**src/rtl/multicycle_ctrl_pkg.sv**
```systemverilog
// Shared constants for the multi-cycle control unit: ALU codes, opcode/funct values,
// selector encodings and FSM states. Defining CTRL_TRAP_EN adds the TRAP state.
package multicycle_ctrl_pkg;

  localparam logic [3:0] ALU_ADDU = 4'd0;
  localparam logic [3:0] ALU_SUBU = 4'd1;
  localparam logic [3:0] ALU_AND  = 4'd2;
  localparam logic [3:0] ALU_OR   = 4'd3;
  localparam logic [3:0] ALU_XOR  = 4'd4;
  localparam logic [3:0] ALU_NOR  = 4'd5;
  localparam logic [3:0] ALU_SLT  = 4'd6;
  localparam logic [3:0] ALU_SLTU = 4'd7;
  localparam logic [3:0] ALU_SLL  = 4'd8;
  localparam logic [3:0] ALU_SRL  = 4'd9;
  localparam logic [3:0] ALU_SRA  = 4'd10;
  localparam logic [3:0] ALU_LUI  = 4'd11;
  localparam logic [3:0] ALU_EQ   = 4'd12;
  localparam logic [3:0] ALU_NEQ  = 4'd13;

  localparam logic [5:0] OP_RTYPE = 6'h00;
  localparam logic [5:0] OP_J     = 6'h02;
  localparam logic [5:0] OP_JAL   = 6'h03;
  localparam logic [5:0] OP_BEQ   = 6'h04;
  localparam logic [5:0] OP_BNE   = 6'h05;
  localparam logic [5:0] OP_ADDIU = 6'h09;
  localparam logic [5:0] OP_SLTI  = 6'h0A;
  localparam logic [5:0] OP_SLTIU = 6'h0B;
  localparam logic [5:0] OP_ANDI  = 6'h0C;
  localparam logic [5:0] OP_ORI   = 6'h0D;
  localparam logic [5:0] OP_XORI  = 6'h0E;
  localparam logic [5:0] OP_LUI   = 6'h0F;
  localparam logic [5:0] OP_LW    = 6'h23;
  localparam logic [5:0] OP_SW    = 6'h2B;

  localparam logic [5:0] FUNCT_SLL  = 6'h00;
  localparam logic [5:0] FUNCT_SRL  = 6'h02;
  localparam logic [5:0] FUNCT_SRA  = 6'h03;
  localparam logic [5:0] FUNCT_JR   = 6'h08;
  localparam logic [5:0] FUNCT_ADDU = 6'h21;
  localparam logic [5:0] FUNCT_SUBU = 6'h23;
  localparam logic [5:0] FUNCT_AND  = 6'h24;
  localparam logic [5:0] FUNCT_OR   = 6'h25;
  localparam logic [5:0] FUNCT_XOR  = 6'h26;
  localparam logic [5:0] FUNCT_NOR  = 6'h27;
  localparam logic [5:0] FUNCT_SLT  = 6'h2A;
  localparam logic [5:0] FUNCT_SLTU = 6'h2B;

  localparam logic [1:0] SRCB_RT   = 2'b00;
  localparam logic [1:0] SRCB_SEXT = 2'b01;
  localparam logic [1:0] SRCB_ZEXT = 2'b10;

  localparam logic [1:0] REGDST_RD = 2'b00;
  localparam logic [1:0] REGDST_RT = 2'b01;
  localparam logic [1:0] REGDST_RA = 2'b10;

  localparam logic [1:0] PCSRC_SEQ    = 2'b00;
  localparam logic [1:0] PCSRC_BRANCH = 2'b01;
  localparam logic [1:0] PCSRC_JUMP   = 2'b10;
  localparam logic [1:0] PCSRC_REG    = 2'b11;

  typedef enum logic [2:0] {
    ST_IDLE = 3'd0,
    ST_DECODE,
    ST_EXEC,
    ST_MEM,
    ST_WB
`ifdef CTRL_TRAP_EN
    , ST_TRAP
`endif
  } state_t;

  typedef enum logic [3:0] {
    CLS_NOP = 4'd0,
    CLS_ALU_R,
    CLS_ALU_I,
    CLS_LOAD,
    CLS_STORE,
    CLS_BRANCH,
    CLS_JUMP,
    CLS_JAL,
    CLS_JR
  } inst_cls_t;

  typedef struct packed {
    logic [3:0] alu_funct;
    logic [1:0] alu_src_b;
    logic [1:0] reg_dst;
    inst_cls_t  cls;
    logic       legal;
  } dec_t;

  function automatic dec_t mk_dec(input logic [3:0] f, input logic [1:0] s,
                                  input logic [1:0] d, input inst_cls_t c);
    dec_t r;
    r.alu_funct = f;
    r.alu_src_b = s;
    r.reg_dst   = d;
    r.cls       = c;
    r.legal     = 1'b1;
    return r;
  endfunction

endpackage

```
**src/rtl/multicycle_ctrl_if.sv**
```systemverilog
// Fetch handshake and datapath control bundle of the multi-cycle controller.
// master = fetch/datapath side, slave = controller.
interface multicycle_ctrl_if;
  logic        inst_valid;
  logic        inst_ready;
  logic [31:0] inst;
  logic        alu_cond;
  logic [3:0]  alu_funct;
  logic [1:0]  alu_src_b;
  logic [1:0]  reg_dst;
  logic        reg_write;
  logic        mem_read;
  logic        mem_write;
  logic        mem_to_reg;
  logic        pc_write;
  logic [1:0]  pc_src;
  logic        busy;
  logic        illegal_instr;

  modport master (
    output inst_valid, inst, alu_cond,
    input  inst_ready, alu_funct, alu_src_b, reg_dst, reg_write, mem_read,
           mem_write, mem_to_reg, pc_write, pc_src, busy, illegal_instr
  );

  modport slave (
    input  inst_valid, inst, alu_cond,
    output inst_ready, alu_funct, alu_src_b, reg_dst, reg_write, mem_read,
           mem_write, mem_to_reg, pc_write, pc_src, busy, illegal_instr
  );
endinterface

```
**src/rtl/multicycle_ctrl_alu_funct_decode.sv**
```systemverilog
// Combinational opcode/funct decoder: ALU operation, B-operand select, destination
// select, instruction class and legality.
module alu_funct_decode
  import multicycle_ctrl_pkg::*;
(
  input  logic [5:0] i_opcode,
  input  logic [5:0] i_funct,
  output dec_t       o_dec
);

  always_comb begin
    o_dec = '{alu_funct: ALU_ADDU, alu_src_b: SRCB_RT, reg_dst: REGDST_RD,
              cls: CLS_NOP, legal: 1'b0};
    case (i_opcode)
      OP_RTYPE: begin
        case (i_funct)
          FUNCT_ADDU: o_dec = mk_dec(ALU_ADDU, SRCB_RT, REGDST_RD, CLS_ALU_R);
          FUNCT_SUBU: o_dec = mk_dec(ALU_SUBU, SRCB_RT, REGDST_RD, CLS_ALU_R);
          FUNCT_AND:  o_dec = mk_dec(ALU_AND,  SRCB_RT, REGDST_RD, CLS_ALU_R);
          FUNCT_OR:   o_dec = mk_dec(ALU_OR,   SRCB_RT, REGDST_RD, CLS_ALU_R);
          FUNCT_XOR:  o_dec = mk_dec(ALU_XOR,  SRCB_RT, REGDST_RD, CLS_ALU_R);
          FUNCT_NOR:  o_dec = mk_dec(ALU_NOR,  SRCB_RT, REGDST_RD, CLS_ALU_R);
          FUNCT_SLT:  o_dec = mk_dec(ALU_SLT,  SRCB_RT, REGDST_RD, CLS_ALU_R);
          FUNCT_SLTU: o_dec = mk_dec(ALU_SLTU, SRCB_RT, REGDST_RD, CLS_ALU_R);
          FUNCT_SLL:  o_dec = mk_dec(ALU_SLL,  SRCB_RT, REGDST_RD, CLS_ALU_R);
          FUNCT_SRL:  o_dec = mk_dec(ALU_SRL,  SRCB_RT, REGDST_RD, CLS_ALU_R);
          FUNCT_SRA:  o_dec = mk_dec(ALU_SRA,  SRCB_RT, REGDST_RD, CLS_ALU_R);
          FUNCT_JR:   o_dec = mk_dec(ALU_ADDU, SRCB_RT, REGDST_RD, CLS_JR);
          default:    ;
        endcase
      end
      OP_ADDIU: o_dec = mk_dec(ALU_ADDU, SRCB_SEXT, REGDST_RT, CLS_ALU_I);
      OP_SLTI:  o_dec = mk_dec(ALU_SLT,  SRCB_SEXT, REGDST_RT, CLS_ALU_I);
      OP_SLTIU: o_dec = mk_dec(ALU_SLTU, SRCB_SEXT, REGDST_RT, CLS_ALU_I);
      OP_ANDI:  o_dec = mk_dec(ALU_AND,  SRCB_ZEXT, REGDST_RT, CLS_ALU_I);
      OP_ORI:   o_dec = mk_dec(ALU_OR,   SRCB_ZEXT, REGDST_RT, CLS_ALU_I);
      OP_XORI:  o_dec = mk_dec(ALU_XOR,  SRCB_ZEXT, REGDST_RT, CLS_ALU_I);
      OP_LUI:   o_dec = mk_dec(ALU_LUI,  SRCB_ZEXT, REGDST_RT, CLS_ALU_I);
      OP_LW:    o_dec = mk_dec(ALU_ADDU, SRCB_SEXT, REGDST_RT, CLS_LOAD);
      // Stores never write the register file, so the destination select stays at rd.
      OP_SW:    o_dec = mk_dec(ALU_ADDU, SRCB_SEXT, REGDST_RD, CLS_STORE);
      OP_BEQ:   o_dec = mk_dec(ALU_EQ,   SRCB_RT,   REGDST_RD, CLS_BRANCH);
      OP_BNE:   o_dec = mk_dec(ALU_NEQ,  SRCB_RT,   REGDST_RD, CLS_BRANCH);
      OP_J:     o_dec = mk_dec(ALU_ADDU, SRCB_RT,   REGDST_RD, CLS_JUMP);
      OP_JAL:   o_dec = mk_dec(ALU_ADDU, SRCB_RT,   REGDST_RA, CLS_JAL);
      default:  ;
    endcase
  end

endmodule

```
**src/rtl/multicycle_ctrl.sv**
```systemverilog
// Multi-cycle MIPS control FSM with instruction latch. With CTRL_TRAP_EN defined,
// illegal instructions enter a sticky TRAP state; otherwise they retire as NOPs.
module multicycle_ctrl
  import multicycle_ctrl_pkg::*;
(
  input  logic             clk,
  input  logic             reset,
  multicycle_ctrl_if.slave bus
);

  state_t      r_state;
  state_t      w_next;
  logic [31:0] r_inst;
  dec_t        w_dec;
  logic        w_accept;
  logic        w_unused_fields;

  logic [3:0]  w_alu_funct;
  logic [1:0]  w_alu_src_b;
  logic [1:0]  w_reg_dst;
  logic        w_reg_write;
  logic        w_mem_read;
  logic        w_mem_write;
  logic        w_mem_to_reg;
  logic        w_pc_write;
  logic [1:0]  w_pc_src;
  logic        w_busy;
  logic        w_illegal;

  assign bus.inst_ready = (r_state == ST_IDLE) & ~reset;
  assign w_accept       = bus.inst_valid & bus.inst_ready;

  alu_funct_decode u_decode (
    .i_opcode (r_inst[31:26]),
    .i_funct  (r_inst[5:0]),
    .o_dec    (w_dec)
  );

  // Register and immediate fields belong to the datapath, not to sequencing.
  assign w_unused_fields = ^{r_inst[25:6], w_dec.legal};

  always_ff @(posedge clk or posedge reset) begin
    if (reset) r_state <= ST_IDLE;
    else       r_state <= w_next;
  end

  always_ff @(posedge clk) begin
    if (w_accept) r_inst <= bus.inst;
  end

  always_comb begin
    w_next       = r_state;
    w_alu_funct  = ALU_ADDU;
    w_alu_src_b  = SRCB_RT;
    w_reg_dst    = REGDST_RD;
    w_reg_write  = 1'b0;
    w_mem_read   = 1'b0;
    w_mem_write  = 1'b0;
    w_mem_to_reg = 1'b0;
    w_pc_write   = 1'b0;
    w_pc_src     = PCSRC_SEQ;
    w_busy       = (r_state != ST_IDLE);
    w_illegal    = 1'b0;

    if (r_state inside {ST_DECODE, ST_EXEC, ST_MEM, ST_WB}) begin
      w_alu_funct = w_dec.alu_funct;
      w_alu_src_b = w_dec.alu_src_b;
      w_reg_dst   = w_dec.reg_dst;
    end

    case (r_state)
      ST_IDLE: begin
        if (w_accept) w_next = ST_DECODE;
      end
      ST_DECODE: begin
        w_next = ST_EXEC;
`ifdef CTRL_TRAP_EN
        if (!w_dec.legal) w_next = ST_TRAP;
`endif
      end
      ST_EXEC: begin
        case (w_dec.cls)
          CLS_ALU_R, CLS_ALU_I, CLS_JAL: w_next = ST_WB;
          CLS_LOAD, CLS_STORE:           w_next = ST_MEM;
          default: begin
            // Branches, jumps and NOPs retire here; alu_cond is settled by now.
            w_next     = ST_IDLE;
            w_pc_write = 1'b1;
            case (w_dec.cls)
              CLS_BRANCH: w_pc_src = bus.alu_cond ? PCSRC_BRANCH : PCSRC_SEQ;
              CLS_JUMP:   w_pc_src = PCSRC_JUMP;
              CLS_JR:     w_pc_src = PCSRC_REG;
              default:    w_pc_src = PCSRC_SEQ;
            endcase
          end
        endcase
      end
      ST_MEM: begin
        w_mem_read  = (w_dec.cls == CLS_LOAD);
        w_mem_write = (w_dec.cls == CLS_STORE);
        if (w_dec.cls == CLS_LOAD) begin
          w_next = ST_WB;
        end else begin
          w_next     = ST_IDLE;
          w_pc_write = 1'b1;
        end
      end
      ST_WB: begin
        w_next       = ST_IDLE;
        w_reg_write  = 1'b1;
        w_mem_to_reg = (w_dec.cls == CLS_LOAD);
        w_pc_write   = 1'b1;
        w_pc_src     = (w_dec.cls == CLS_JAL) ? PCSRC_JUMP : PCSRC_SEQ;
      end
`ifdef CTRL_TRAP_EN
      ST_TRAP: begin
        w_illegal = 1'b1;
      end
`endif
      default: w_next = ST_IDLE;
    endcase
  end

  assign bus.alu_funct     = w_alu_funct;
  assign bus.alu_src_b     = w_alu_src_b;
  assign bus.reg_dst       = w_reg_dst;
  assign bus.reg_write     = w_reg_write;
  assign bus.mem_read      = w_mem_read;
  assign bus.mem_write     = w_mem_write;
  assign bus.mem_to_reg    = w_mem_to_reg;
  assign bus.pc_write      = w_pc_write;
  assign bus.pc_src        = w_pc_src;
  assign bus.busy          = w_busy;
  assign bus.illegal_instr = w_illegal;

endmodule

```
**src/flat_wrapper.sv**
```systemverilog
// flat-port wrapper written by rule: the top's interface ports become plain ports
module multicycle_ctrl_flat import multicycle_ctrl_pkg::*;
  (clk, reset, bus_inst_valid, bus_inst, bus_alu_cond, bus_inst_ready, bus_alu_funct, bus_alu_src_b, bus_reg_dst, bus_reg_write, bus_mem_read, bus_mem_write, bus_mem_to_reg, bus_pc_write, bus_pc_src, bus_busy, bus_illegal_instr);
  multicycle_ctrl_if bus_i ();
  input  logic clk;
  input  logic reset;
  input wire logic [$bits(bus_i.inst_valid)-1:0] bus_inst_valid;
  input wire logic [$bits(bus_i.inst)-1:0] bus_inst;
  input wire logic [$bits(bus_i.alu_cond)-1:0] bus_alu_cond;
  output wire logic [$bits(bus_i.inst_ready)-1:0] bus_inst_ready;
  output wire logic [$bits(bus_i.alu_funct)-1:0] bus_alu_funct;
  output wire logic [$bits(bus_i.alu_src_b)-1:0] bus_alu_src_b;
  output wire logic [$bits(bus_i.reg_dst)-1:0] bus_reg_dst;
  output wire logic [$bits(bus_i.reg_write)-1:0] bus_reg_write;
  output wire logic [$bits(bus_i.mem_read)-1:0] bus_mem_read;
  output wire logic [$bits(bus_i.mem_write)-1:0] bus_mem_write;
  output wire logic [$bits(bus_i.mem_to_reg)-1:0] bus_mem_to_reg;
  output wire logic [$bits(bus_i.pc_write)-1:0] bus_pc_write;
  output wire logic [$bits(bus_i.pc_src)-1:0] bus_pc_src;
  output wire logic [$bits(bus_i.busy)-1:0] bus_busy;
  output wire logic [$bits(bus_i.illegal_instr)-1:0] bus_illegal_instr;
  assign bus_i.inst_valid = bus_inst_valid;
  assign bus_i.inst = bus_inst;
  assign bus_i.alu_cond = bus_alu_cond;
  assign bus_inst_ready = bus_i.inst_ready;
  assign bus_alu_funct = bus_i.alu_funct;
  assign bus_alu_src_b = bus_i.alu_src_b;
  assign bus_reg_dst = bus_i.reg_dst;
  assign bus_reg_write = bus_i.reg_write;
  assign bus_mem_read = bus_i.mem_read;
  assign bus_mem_write = bus_i.mem_write;
  assign bus_mem_to_reg = bus_i.mem_to_reg;
  assign bus_pc_write = bus_i.pc_write;
  assign bus_pc_src = bus_i.pc_src;
  assign bus_busy = bus_i.busy;
  assign bus_illegal_instr = bus_i.illegal_instr;
  multicycle_ctrl u_core (.clk(clk), .reset(reset), .bus(bus_i));
endmodule
```
**config.mk**
```make
export PLATFORM = asap7
export DESIGN_NAME = multicycle_ctrl_flat
export DESIGN_NICKNAME = d
export VERILOG_FILES = /design/src/rtl/multicycle_ctrl_pkg.sv /design/src/rtl/multicycle_ctrl_if.sv /design/src/rtl/multicycle_ctrl_alu_funct_decode.sv /design/src/rtl/multicycle_ctrl.sv /design/src/flat_wrapper.sv
export SDC_FILE = /design/constraint.sdc
export NUM_CORES = 1
export LEC_CHECK = 0
export ABC_AREA = 0
export BUFFER_PORTS_ARGS = -buffer_cell BUFx3_ASAP7_75t_R
export CAP_MARGIN = 0
export CELL_PAD_IN_SITES_DETAIL_PLACEMENT = 0
export CELL_PAD_IN_SITES_GLOBAL_PLACEMENT = 1
export CORE_ASPECT_RATIO = 0.8
export CORE_MARGIN = 1
export CORE_UTILIZATION = 40
export CORNER = WC
export DETAILED_ROUTE_END_ITERATION = 6
export PLACE_DENSITY_LB_ADDON = 0.1
export SETUP_SLACK_MARGIN = 5.0
export SYNTH_ARGS = -nofsm -noshare
export SYNTH_HDL_FRONTEND = slang
export SYNTH_SLANG_ARGS = --single-unit
```
**constraint.sdc**
```tcl
# times in ps, capacitances in fF
create_clock -name clk -period 1060 [get_ports clk]
set_input_delay 265 -clock clk [delete_from_list [all_inputs] [get_ports clk]]
set_output_delay 265 -clock clk [all_outputs]
set_load 0.5 [all_outputs]
```
==> results of run 1 <==
-- power groups by stage --
stage | sequential [uW] | clock (uW) | combinational, uW
after detailed placement | 29.6 | 0 | 37.9
after global routing | 29.9 | 14.5 | 40.1
after CTS | 29.1 | 14.1 | 38.0
after global placement | 29.4 | 0 | 37.3
after floorplan | 23.7 | 0 | 39.1
final | 29.2 | 13.9 | 38.2
-- state kept, by name, summed over array words and instances, names as in the netlist --
signal and flops:
u_core.r_state 3, u_core.r_inst 12
-- layout make-up --
| type | instances | area (sq um) |
|---|---|---|
| timing repair buffer | 33 | 2.87 |
| tap | 42 | 1.22 |
| tie | 4 | 0.175 |
| multi-input combinational | 113 | 11.2 |
| clock buffer | 4 | 0.656 |
| sequential | 15 | 4.64 |
| inverter | 18 | 0.787 |
| fill | 255 | 20.7 |
-- synthesized netlist by cell type --
cell | instances | area, sq um
OAI21x1 | 1 | 0.117
NOR2x1 | 18 | 1.57
AO221x1 | 2 | 0.292
OA21x2 | 4 | 0.408
DFFHQNx1 | 12 | 3.50
OR2x2 | 1 | 0.0875
OA211x2 | 5 | 0.583
AND4x2 | 1 | 0.117
TIELOx1 | 1 | 0.0437
DFFASRHQNx1 | 3 | 1.14
INVx1 | 18 | 0.787
AOI221x1 | 1 | 0.204
BUFx6f | 3 | 0.437
AND2x4 | 3 | 0.437
TIEHIx1 | 1 | 0.0437
OAI22x1 | 1 | 0.146
AO32x1 | 7 | 0.816
AND3x1 | 16 | 1.40
AND5x1 | 3 | 0.350
OR3x1 | 2 | 0.175
AND4x1 | 5 | 0.510
AOI21x1 | 1 | 0.117
XOR2x2 | 1 | 0.160
OR4x1 | 1 | 0.102
XNOR2x2 | 1 | 0.160
NAND2x1 | 2 | 0.175
BUFx4f | 1 | 0.117
AO21x1 | 24 | 2.10
AND2x2 | 13 | 1.14
BUFx2 | 10 | 0.729
-- kinds of logic (layout without fill, tap and decap cells) --
kind of cell              after synthesis  count (layout)  synth area share
other                                   2               4           0.00487
xor gates and xnor gates                2               2            0.0179
and+or+nand+nor                        65              65             0.338
DFF                                    15              15             0.258
AOI/OAI and AO/OA                      46              46             0.266
buffers and inverters                  32              55             0.115
-- worst paths after layout --
path	startpoint	slack [ps]	cells past startpoint	to
setup / recovery	u_core.r_inst[29]$_DFFE_PP_	200	7	bus_pc_src[0]
hold / removal	u_core.r_state[2]$_DFFE_PP0P_	121	1	u_core.r_state[1]$_DFFE_PP0P_
setup reg to reg	u_core.r_inst[29]$_DFFE_PP_	562	6	u_core.r_state[2]$_DFFE_PP0P_
hold reg to reg	u_core.r_state[2]$_DFFE_PP0P_	121	1	u_core.r_state[1]$_DFFE_PP0P_
max in group asynchronous	reset	834	2	u_core.r_state[1]$_DFFE_PP0P_
min in group asynchronous	reset	202	2	u_core.r_state[2]$_DFFE_PP0P_
-- layer usage --
layer	routed length, um	part of all wire	track usage
M6	0	0	0
M2	167	0.45	0.154
M5	9	0.024	0.0176
M7	0	0	0
M4	35	0.095	0.0244
M3	157	0.42	0.109
-- placed cells by master, fill, tap and decap left out --
master	count
AND2x2	13
AND2x4	3
AND3x1	16
AND4x1	5
AND4x2	1
AND5x1	3
AO21x1	24
AO221x1	2
AO32x1	7
AOI21x1	1
AOI221x1	1
BUFx2	4
BUFx24	1
BUFx3	32
DFFASRHQNx1	3
DFFHQNx1	12
INVx1	18
NAND2x1	2
NOR2x1	18
OA211x2	5
OA21x2	4
OAI21x1	1
OAI22x1	1
OR2x2	1
OR3x1	2
OR4x1	1
TIEHIx1	3
TIELOx1	1
XNOR2x2	1
XOR2x2	1
-- stage by stage --
step                      utilization  std cells  power [uW]  setup slack [ps]  area [sq um]
after floorplan                     -        164        62.8               394          18.1
after global placement          0.494        225        66.8               281          20.9
after detailed placement        0.494        225        67.5               285          20.9
after CTS                       0.509        229        81.2               203          21.5
after global routing            0.509        229        84.4               179          21.5
final                           0.509        229        81.3               200          21.5
==> flow_summary_export.csv, run 1 <==
group,metric,value,unit
sta,hold_ws,121,ps
sta,slew_violations,0,
yosys,synth_cells,162,
drt,vias_per_cell,6.61,
die,fp.dieW,9.49,um
flow_run,drv_cap,0,
clocking,cts_tree,"built",
clocking,cts_hold_buf,0,
grt,overflow,0,
worst_setup_path,worstSetupEndpointType,"output port",
final_layout,final_layout_size_suffix_gt1_frac,0.353,
power,clkPwrFrac,0.172,
placement,hpwlAfterDp,290,um
worst_setup_path,path_delay_family,"flip-flops",
power,ir_drop,1090,uV
drt,drc,0,
yosys,yosysWarnings,1,
yosys,synth.avg_cell_area,0.111,sq um
drt,vias,1513,
placement,place.gp.congestion,0.512,
sta,period_share,0.811,
worst_setup_path,critical_path_buf_inv_count,2,
drt,first_iter_violations,27,
clocking,clk_pin_slew_worst_paths,45,ps
final_layout,diodes,0,
clocking,h-tree-depth,1,
sta,setup-violations-final,0,
die,rows,21,
sta,fmax,1160,MHz
worst_setup_path,crit_chain,"INVx1 -> AND5x1 -> OR3x1 -> AO21x1 -> AO221x1 -> OA211x2 -> BUFx3",
yosys,synth.distinct_cells,30,
status,status,"finished clean",
drt,wl_per_cell,1.62,um
worst_setup_path,crit_arrival,595,ps
power,power_density,3780,mW/mm^2
final_layout,nNetsFinal,224,
power,intPower,50.5,uW
yosys,syn-cell-area,18.0,sq um
clocking,cts.sink_count,15,
power,seq_power_share,0.359,
drt,drt.antenna.violating_nets,0,
grt,grt_pass1_wl,622,um
worst_setup_path,slowest_delay,161,ps
drt,totalWireLength,370,um
sta,final.setup.tns,0,ps
clocking,cts_resized,0,
clocking,numCtsBuffers,3,
clocking,clockBufferDepth,2,
sta,max-slew-margin-rel,0.378,
die,core-area,42.3,sq um
clocking,clock_latency,65,ps
yosys,synth_seq_cells,15,
yosys,synth-seq-area-share,0.258,
worst_setup_path,cp_max_fo,15,
power,comb_power_share,0.470,
worst_setup_path,crit_required,795,ps
sta,finalHoldViolations,0,
sta,finalClockSkew,7.10,ps
worst_setup_path,critPathKind,"reg -> out",
power,switching_power,30.6,uW
die,die_h,7.99,um
clocking,post_cts.repair.setup_buffers,0,
clocking,ctsRootBufferMaster,"BUFx2",
grt,grt_max_degree,26,
placement,io_buffers,32,
die,start_util,0.425,
final_layout,syn_to_final_growth,19.8,%
power,leakage,0.283,uW
worst_setup_path,startpoint_type,"flop",
die,ios,54,
hold_path,hold_path_class,"reg -> reg",
grt,grt_pass1_vias,1436,
grt,grt.total_usage,0.0618,
sta,layout_min_cycle_time,860,ps
sta,worstMarginPinSlew,199,ps
sta,rsz0062_at_grt,"no",
die,dieArea,75.9,sq um
drt,dr.pass1.iters,3,
worst_setup_path,slowest_stage,"DFFHQNx1",
power,p_sw_frac,0.376,
Power figures use the tool's default switching activity.
==> inputs of run 2 (changes only) <==
--- a/config.mk
+++ b/config.mk
@@ -12,7 +12,7 @@
 export CELL_PAD_IN_SITES_GLOBAL_PLACEMENT = 1
 export CORE_ASPECT_RATIO = 0.8
 export CORE_MARGIN = 1
-export CORE_UTILIZATION = 40
+export CORE_UTILIZATION = 33
 export CORNER = WC
 export DETAILED_ROUTE_END_ITERATION = 6
 export PLACE_DENSITY_LB_ADDON = 0.1
==> constraint.sdc (replaced) <==
# times in ps, capacitances in fF
create_clock -name clk -period 710 [get_ports clk]
set_input_delay 177.5 -clock clk [delete_from_list [all_inputs] [get_ports clk]]
set_output_delay 177.5 -clock clk [all_outputs]
set_load 0.5 [all_outputs]
==> run 2 against run 1 <==
Net effect:
- combinational power increased by 77%
- flip-flop and latch count unchanged
- register-to-register slack got worse by 260 ps
- non-clock buffer count increased by 10
- final area increased by 3.5%
- clock-buffer cell count unchanged
- clock skew decreased by 0.92 ps
- highest routed layer unchanged
==> flow_summary_export.csv, run 2 (synthesis results as in run 1) <==
group,metric,value,unit
clocking,numCtsBuffers,3,
final_layout,top_register,"u_core.r_inst",
placement,hpwlAfterDp,304,um
worst_setup_path,startpoint_type,"flop",
placement,io_buffers,32,
die,fp.dieW,10.2,um
drt,drc,0,
drt,totalWireLength,382,um
grt,grt_pass1_vias,1375,
die,rows,24,
final_layout,syn_to_final_growth,24.0,%
final_layout,diodes,0,
worst_setup_path,r2r-start,"u_core.r_inst[27]$_DFFE_PP_",
drt,dr_wl_m3,153,um
power,leakage,0.289,uW
drt,dr.pass1.iters,4,
final_layout,mostFrequentLayoutCell,"BUFx3",
worst_setup_path,crit_arrival,499,ps
sta,worstMarginPinSlew,161,ps
worst_setup_path,critPathKind,"reg -> out",
sta,finalClockSkew,6.17,ps
sta,max-slew-margin-rel,0.497,
drt,vias,1542,
final_layout,final_layout_size_suffix_gt1_frac,0.391,
clocking,cts_hold_buf,0,
sta,setup-violations-final,0,
worst_setup_path,crit_chain,"BUFx6f -> NOR2x1 -> AO32x1 -> AO21x1 -> AOI221x1 -> AO221x1 -> OA211x2 -> BUFx3",
worst_setup_path,critical_path_buf_inv_count,2,
worst_setup_path,path_delay_family,"compound AO/OA/AOI/OAI gates",
placement,dp_cells,237,
worst_setup_path,worstSetupPathDepth,8,
worst_setup_path,cp_max_fo,9,
grt,grt.total_usage,0.0548,
sta,finalHoldViolations,0,
worst_setup_path,critPathLaunch,"u_core.r_inst[27]$_DFFE_PP_",
worst_setup_path,slowest_delay,127,ps
sta,slew_violations,0,
sta,rsz0062_at_grt,"no",
die,core-area,53.2,sq um
clocking,cts.sink_count,15,
worst_setup_path,worstSetupEndpointType,"output port",
drt,wl_m4,47,um
sta,fmax,1480,MHz
grt,overflow,0,
drt,first_iter_violations,24,
worst_setup_path,crit_required,533,ps
grt,grt_max_degree,26,
final_layout,largest_reg_flops,12,
clocking,h-tree-depth,1,
die,dieArea,88.1,sq um
drt,m2Wirelength,164,um
status,status,"finished clean",
power,ir_drop,1120,uV
sta,period_share,0.953,
final_layout,top_regs,"u_core.r_inst x12, u_core.r_state x3",
clocking,clk_pin_slew_worst_paths,42,ps
worst_setup_path,slowest_stage,"DFFHQNx2",
drt,wl_per_cell,1.56,um
die,start_util,0.338,
worst_setup_path,rr_worst_depth,6,
placement,place.gp.congestion,0.538,
sta,final.setup.tns,0,ps
drt,vias_per_cell,6.29,
die,die_h,8.60,um
drt,drt.antenna.violating_nets,0,
clocking,ctsRootBufferMaster,"BUFx2",
clocking,clock_latency,63,ps
grt,grt_pass1_wl,619,um
final_layout,fin_cells,245,
clocking,cts_tree,"built",
flow_run,drv_cap,0,
clocking,clockBufferDepth,2,
final_layout,final_cell_mix,"32 x BUFx3, 24 x AO21x1, 18 x INVx1, 18 x NOR2x1, 16 x AND3x1",
final_layout,nNetsFinal,234,
power,power_density,5350,mW/mm^2
hold_path,hold_path_class,"in -> async",
sta,layout_min_cycle_time,677,ps
die,ios,54,
run 2: metrics by stage:
step           setup slack (ps)   util  instance area, sq um  total power (uW)  hold WS, ps
2_1_floorplan               131      -                  18.1              93.6          111
3_3_place_gp               70.7  0.404                  21.5               103          120
3_5_place_dp               69.9  0.404                  21.5               103          122
4_1_cts                    16.6  0.412                  21.9               117          114
5_1_grt                    14.0  0.419                  22.3               124          113
6_report                   33.3  0.419                  22.3               119          116
run 2: path summary, 6_finish.rpt:
kind,endpoint,slack [ps]
worst max-delay path,bus_pc_src[0],33
worst min-delay path,u_core.r_state[0]$_DFFE_PP0P_,116
worst max register to register,u_core.r_state[1]$_DFFE_PP0P_,302
worst min register to register,u_core.r_state[1]$_DFFE_PP0P_,121
max in group asynchronous,u_core.r_state[1]$_DFFE_PP0P_,571
min in group clk,u_core.r_state[1]$_DFFE_PP0P_,121
run 2: final cells by class:
| class | instances | area (sq um) |
|---|---|---|
| multi-input combinational | 113 | 11.2 |
| sequential | 15 | 4.65 |
| tap | 48 | 1.40 |
| clock buffer | 4 | 0.423 |
| timing repair buffer | 43 | 3.67 |
| tie | 4 | 0.175 |
| inverter | 18 | 0.787 |
| fill | 284 | 30.9 |
run 2: report_power, final:
part / total, uW / switching, uW / internal, uW
logic: 67.7 / 31.3 / 36.1
registers: 37.4 / 8.95 / 28.4
clock network: 14.0 / 6.00 / 7.98
run 2: repair_timing:
item / 4_1_cts / 5_1_grt
endpoints found under the hold margin: 0 / 0
resized for setup: 1 / 0
pin swaps: 0 / 0
setup endpoints to repair: 2 / 1
setup buffers: 0 / 4
run 2: routing by layer:
metal	vias to the layer above	track usage	part of all wire
M4	22	0.0187	0.12
M7	-	0	0
M6	0	0	0
M3	115	0.0902	0.40
M2	775	0.139	0.43
M1	630	-	-
M5	0	0.0217	0.042
==> inputs of run 3 (changes only) <==
--- a/config.mk
+++ b/config.mk
@@ -6,15 +6,15 @@
 export NUM_CORES = 1
 export LEC_CHECK = 0
 export ABC_AREA = 0
-export BUFFER_PORTS_ARGS = -buffer_cell BUFx3_ASAP7_75t_R
 export CAP_MARGIN = 0
 export CELL_PAD_IN_SITES_DETAIL_PLACEMENT = 0
 export CELL_PAD_IN_SITES_GLOBAL_PLACEMENT = 1
 export CORE_ASPECT_RATIO = 0.8
 export CORE_MARGIN = 1
-export CORE_UTILIZATION = 33
+export CORE_UTILIZATION = 41
 export CORNER = WC
 export DETAILED_ROUTE_END_ITERATION = 6
+export DONT_BUFFER_PORTS = 1
 export PLACE_DENSITY_LB_ADDON = 0.1
 export SETUP_SLACK_MARGIN = 5.0
 export SYNTH_ARGS = -nofsm -noshare
==> run 3 against run 2 <==
Net effect:
- total power down 9.8%
- die area down 16%
- clock-buffer cell count unchanged
- largest power group unchanged
- global-route usage rose by 0.69 points
- combinational power shrank 11%
- sequential power barely moved
==> flow_summary_export.csv, run 3 (synthesis results as in run 1) <==
group,metric,value,unit
placement,place.gp.congestion,0.508,
sta,finalClockSkew,4.72,ps
drt,vias,1427,
die,core-area,41.6,sq um
hold_path,hold_path_class,"in -> async",
final_layout,final_cell_mix,"24 x AO21x1, 18 x INVx1, 18 x NOR2x1",
grt,use_m2,0.154,
clocking,numCtsBuffers,3,
clocking,ctsRootBufferMaster,"BUFx2",
drt,drt.antenna.violating_nets,0,
clocking,cts_resized,0,
drt,vias_per_cell,7.03,
grt,busiest_layer,"M2",
clocking,clockBufferDepth,2,
clocking,cts.sink_count,15,
grt,grt.total_usage,0.0618,
die,ios,54,
worst_setup_path,worstSetupEndpointType,"output port",
worst_setup_path,critPathKind,"reg -> out",
power,fin_total_pwr,107,uW
die,fp.dieW,9.40,um
worst_setup_path,startpoint_type,"flop",
clocking,clk_pin_slew_worst_paths,38,ps
placement,hpwlAfterDp,288,um
final_layout,mostFrequentLayoutCell,"AO21x1",
final_layout,nNetsFinal,198,
worst_setup_path,crit_arrival,473,ps
sta,fmax,1540,MHz
drt,first_iter_violations,35,
clocking,h-tree-depth,1,
drt,totalWireLength,360,um
die,start_util,0.431,
sta,slew_violations,0,
sta,final.setup.tns,0,ps
clocking,cts_hold_buf,0,
sta,rsz0062_at_grt,"no",
worst_setup_path,cp_max_fo,12,
placement,io_buffers,0,
sta,worstMarginPinSlew,163,ps
clocking,post_cts.repair.setup_buffers,0,
final_layout,diodes,0,
grt,grt_use_m4,0.0237,
die,dieArea,74.4,sq um
final_layout,largest_reg_flops,12,
power,power_density,5720,mW/mm^2
sta,layout_min_cycle_time,651,ps
clocking,clock_latency,61,ps
sta,max-slew-margin-rel,0.491,
flow_run,drv_cap,0,
worst_setup_path,crit_required,533,ps
sta,setup-violations-final,0,
sta,period_share,0.916,
power,ir_drop,1180,uV
drt,drc,0,
final_layout,syn_to_final_growth,4.62,%
status,status,"finished clean",
final_layout,top_regs,"u_core.r_inst x12, u_core.r_state x3",
grt,grt_max_degree,26,
final_layout,top_register,"u_core.r_inst",
clocking,cts_tree,"built",
final_layout,fillers,234,
grt,use_m3,0.108,
grt,grt_pass1_wl,593,um
grt,grt_pass1_vias,1286,
drt,dr.pass1.iters,2,
final_layout,final_layout_size_suffix_gt1_frac,0.248,
die,rows,21,
die,die_h,7.92,um
grt,overflow,0,
sta,finalHoldViolations,0,
drt,wl_per_cell,1.77,um
power,leakage,0.207,uW
run 3: changes by cell type in the layout (fill, tap and decap cells not counted):
cell	delta
DFFHQNx2	-1
BUFx10	-1
BUFx6f	-1
BUFx2	-2
DFFHQNx1	+1
BUFx3	-32
run 3: worst max-delay path: stages (launching register included):
cell,delay [ps]
DFFHQNx1,115
BUFx2,71
AND3x1,47
OA211x2,39
AOI221x1,18
AO221x1,61
OA211x2,59
run 3: layout make-up:
type | count | area, sq um | share of cell area
inverters | 18 | 0.787 | 0.0419
clock buffers | 4 | 0.292 | 0.0155
repair buffers | 7 | 0.510 | 0.0272
multi-input cells | 113 | 11.2 | 0.594
tie cells | 4 | 0.175 | 0.00931
well taps | 42 | 1.22 | 0.0652
flip-flops and latches | 15 | 4.64 | 0.247
run 3: metrics by stage:
| stage | util | cell area [sq um] | instances | setup slack, ps | hold WS [ps] |
|---|---|---|---|---|---|
| floorplan | - | 18.1 | 164 | 131 | 111 |
| global placement | 0.444 | 18.5 | 199 | 134 | 121 |
| detailed placement | 0.444 | 18.5 | 199 | 133 | 122 |
| CTS | 0.451 | 18.8 | 203 | 56.9 | 91.7 |
| global route | 0.451 | 18.8 | 203 | 40.3 | 91.0 |
| finish | 0.451 | 18.8 | 203 | 59.4 | 93.2 |
run 3: final timing paths:
check / cells past startpoint / start / slack, ps / end
max: 6 / u_core.r_inst[27]$_DFFE_PP_ / 59 / bus_pc_src[0]
min: 1 / reset / 93 / u_core.r_state[1]$_DFFE_PP0P_
max reg2reg: 6 / u_core.r_inst[26]$_DFFE_PP_ / 301 / u_core.r_state[1]$_DFFE_PP0P_
min reg2reg: 1 / u_core.r_state[2]$_DFFE_PP0P_ / 121 / u_core.r_state[1]$_DFFE_PP0P_
max in group asynchronous: 1 / reset / 595 / u_core.r_state[0]$_DFFE_PP0P_
min in group clk: 1 / bus_inst[27] / 118 / u_core.r_inst[27]$_DFFE_PP_
run 3: power by group:
group          total [uW]  internal, uW  leakage (uW)  switching [uW]
logic                60.1          30.4         0.161            29.5
clock network        10.0          4.44       0.00377            5.56
registers            37.4          28.3        0.0420            9.01
run 3: metal layers:
layer / share of wire / wire length [um]
M7: 0 / 0
M6: 0 / 0
M5: 0.036 / 13
M4: 0.11 / 41
M3: 0.41 / 146
M2: 0.44 / 159
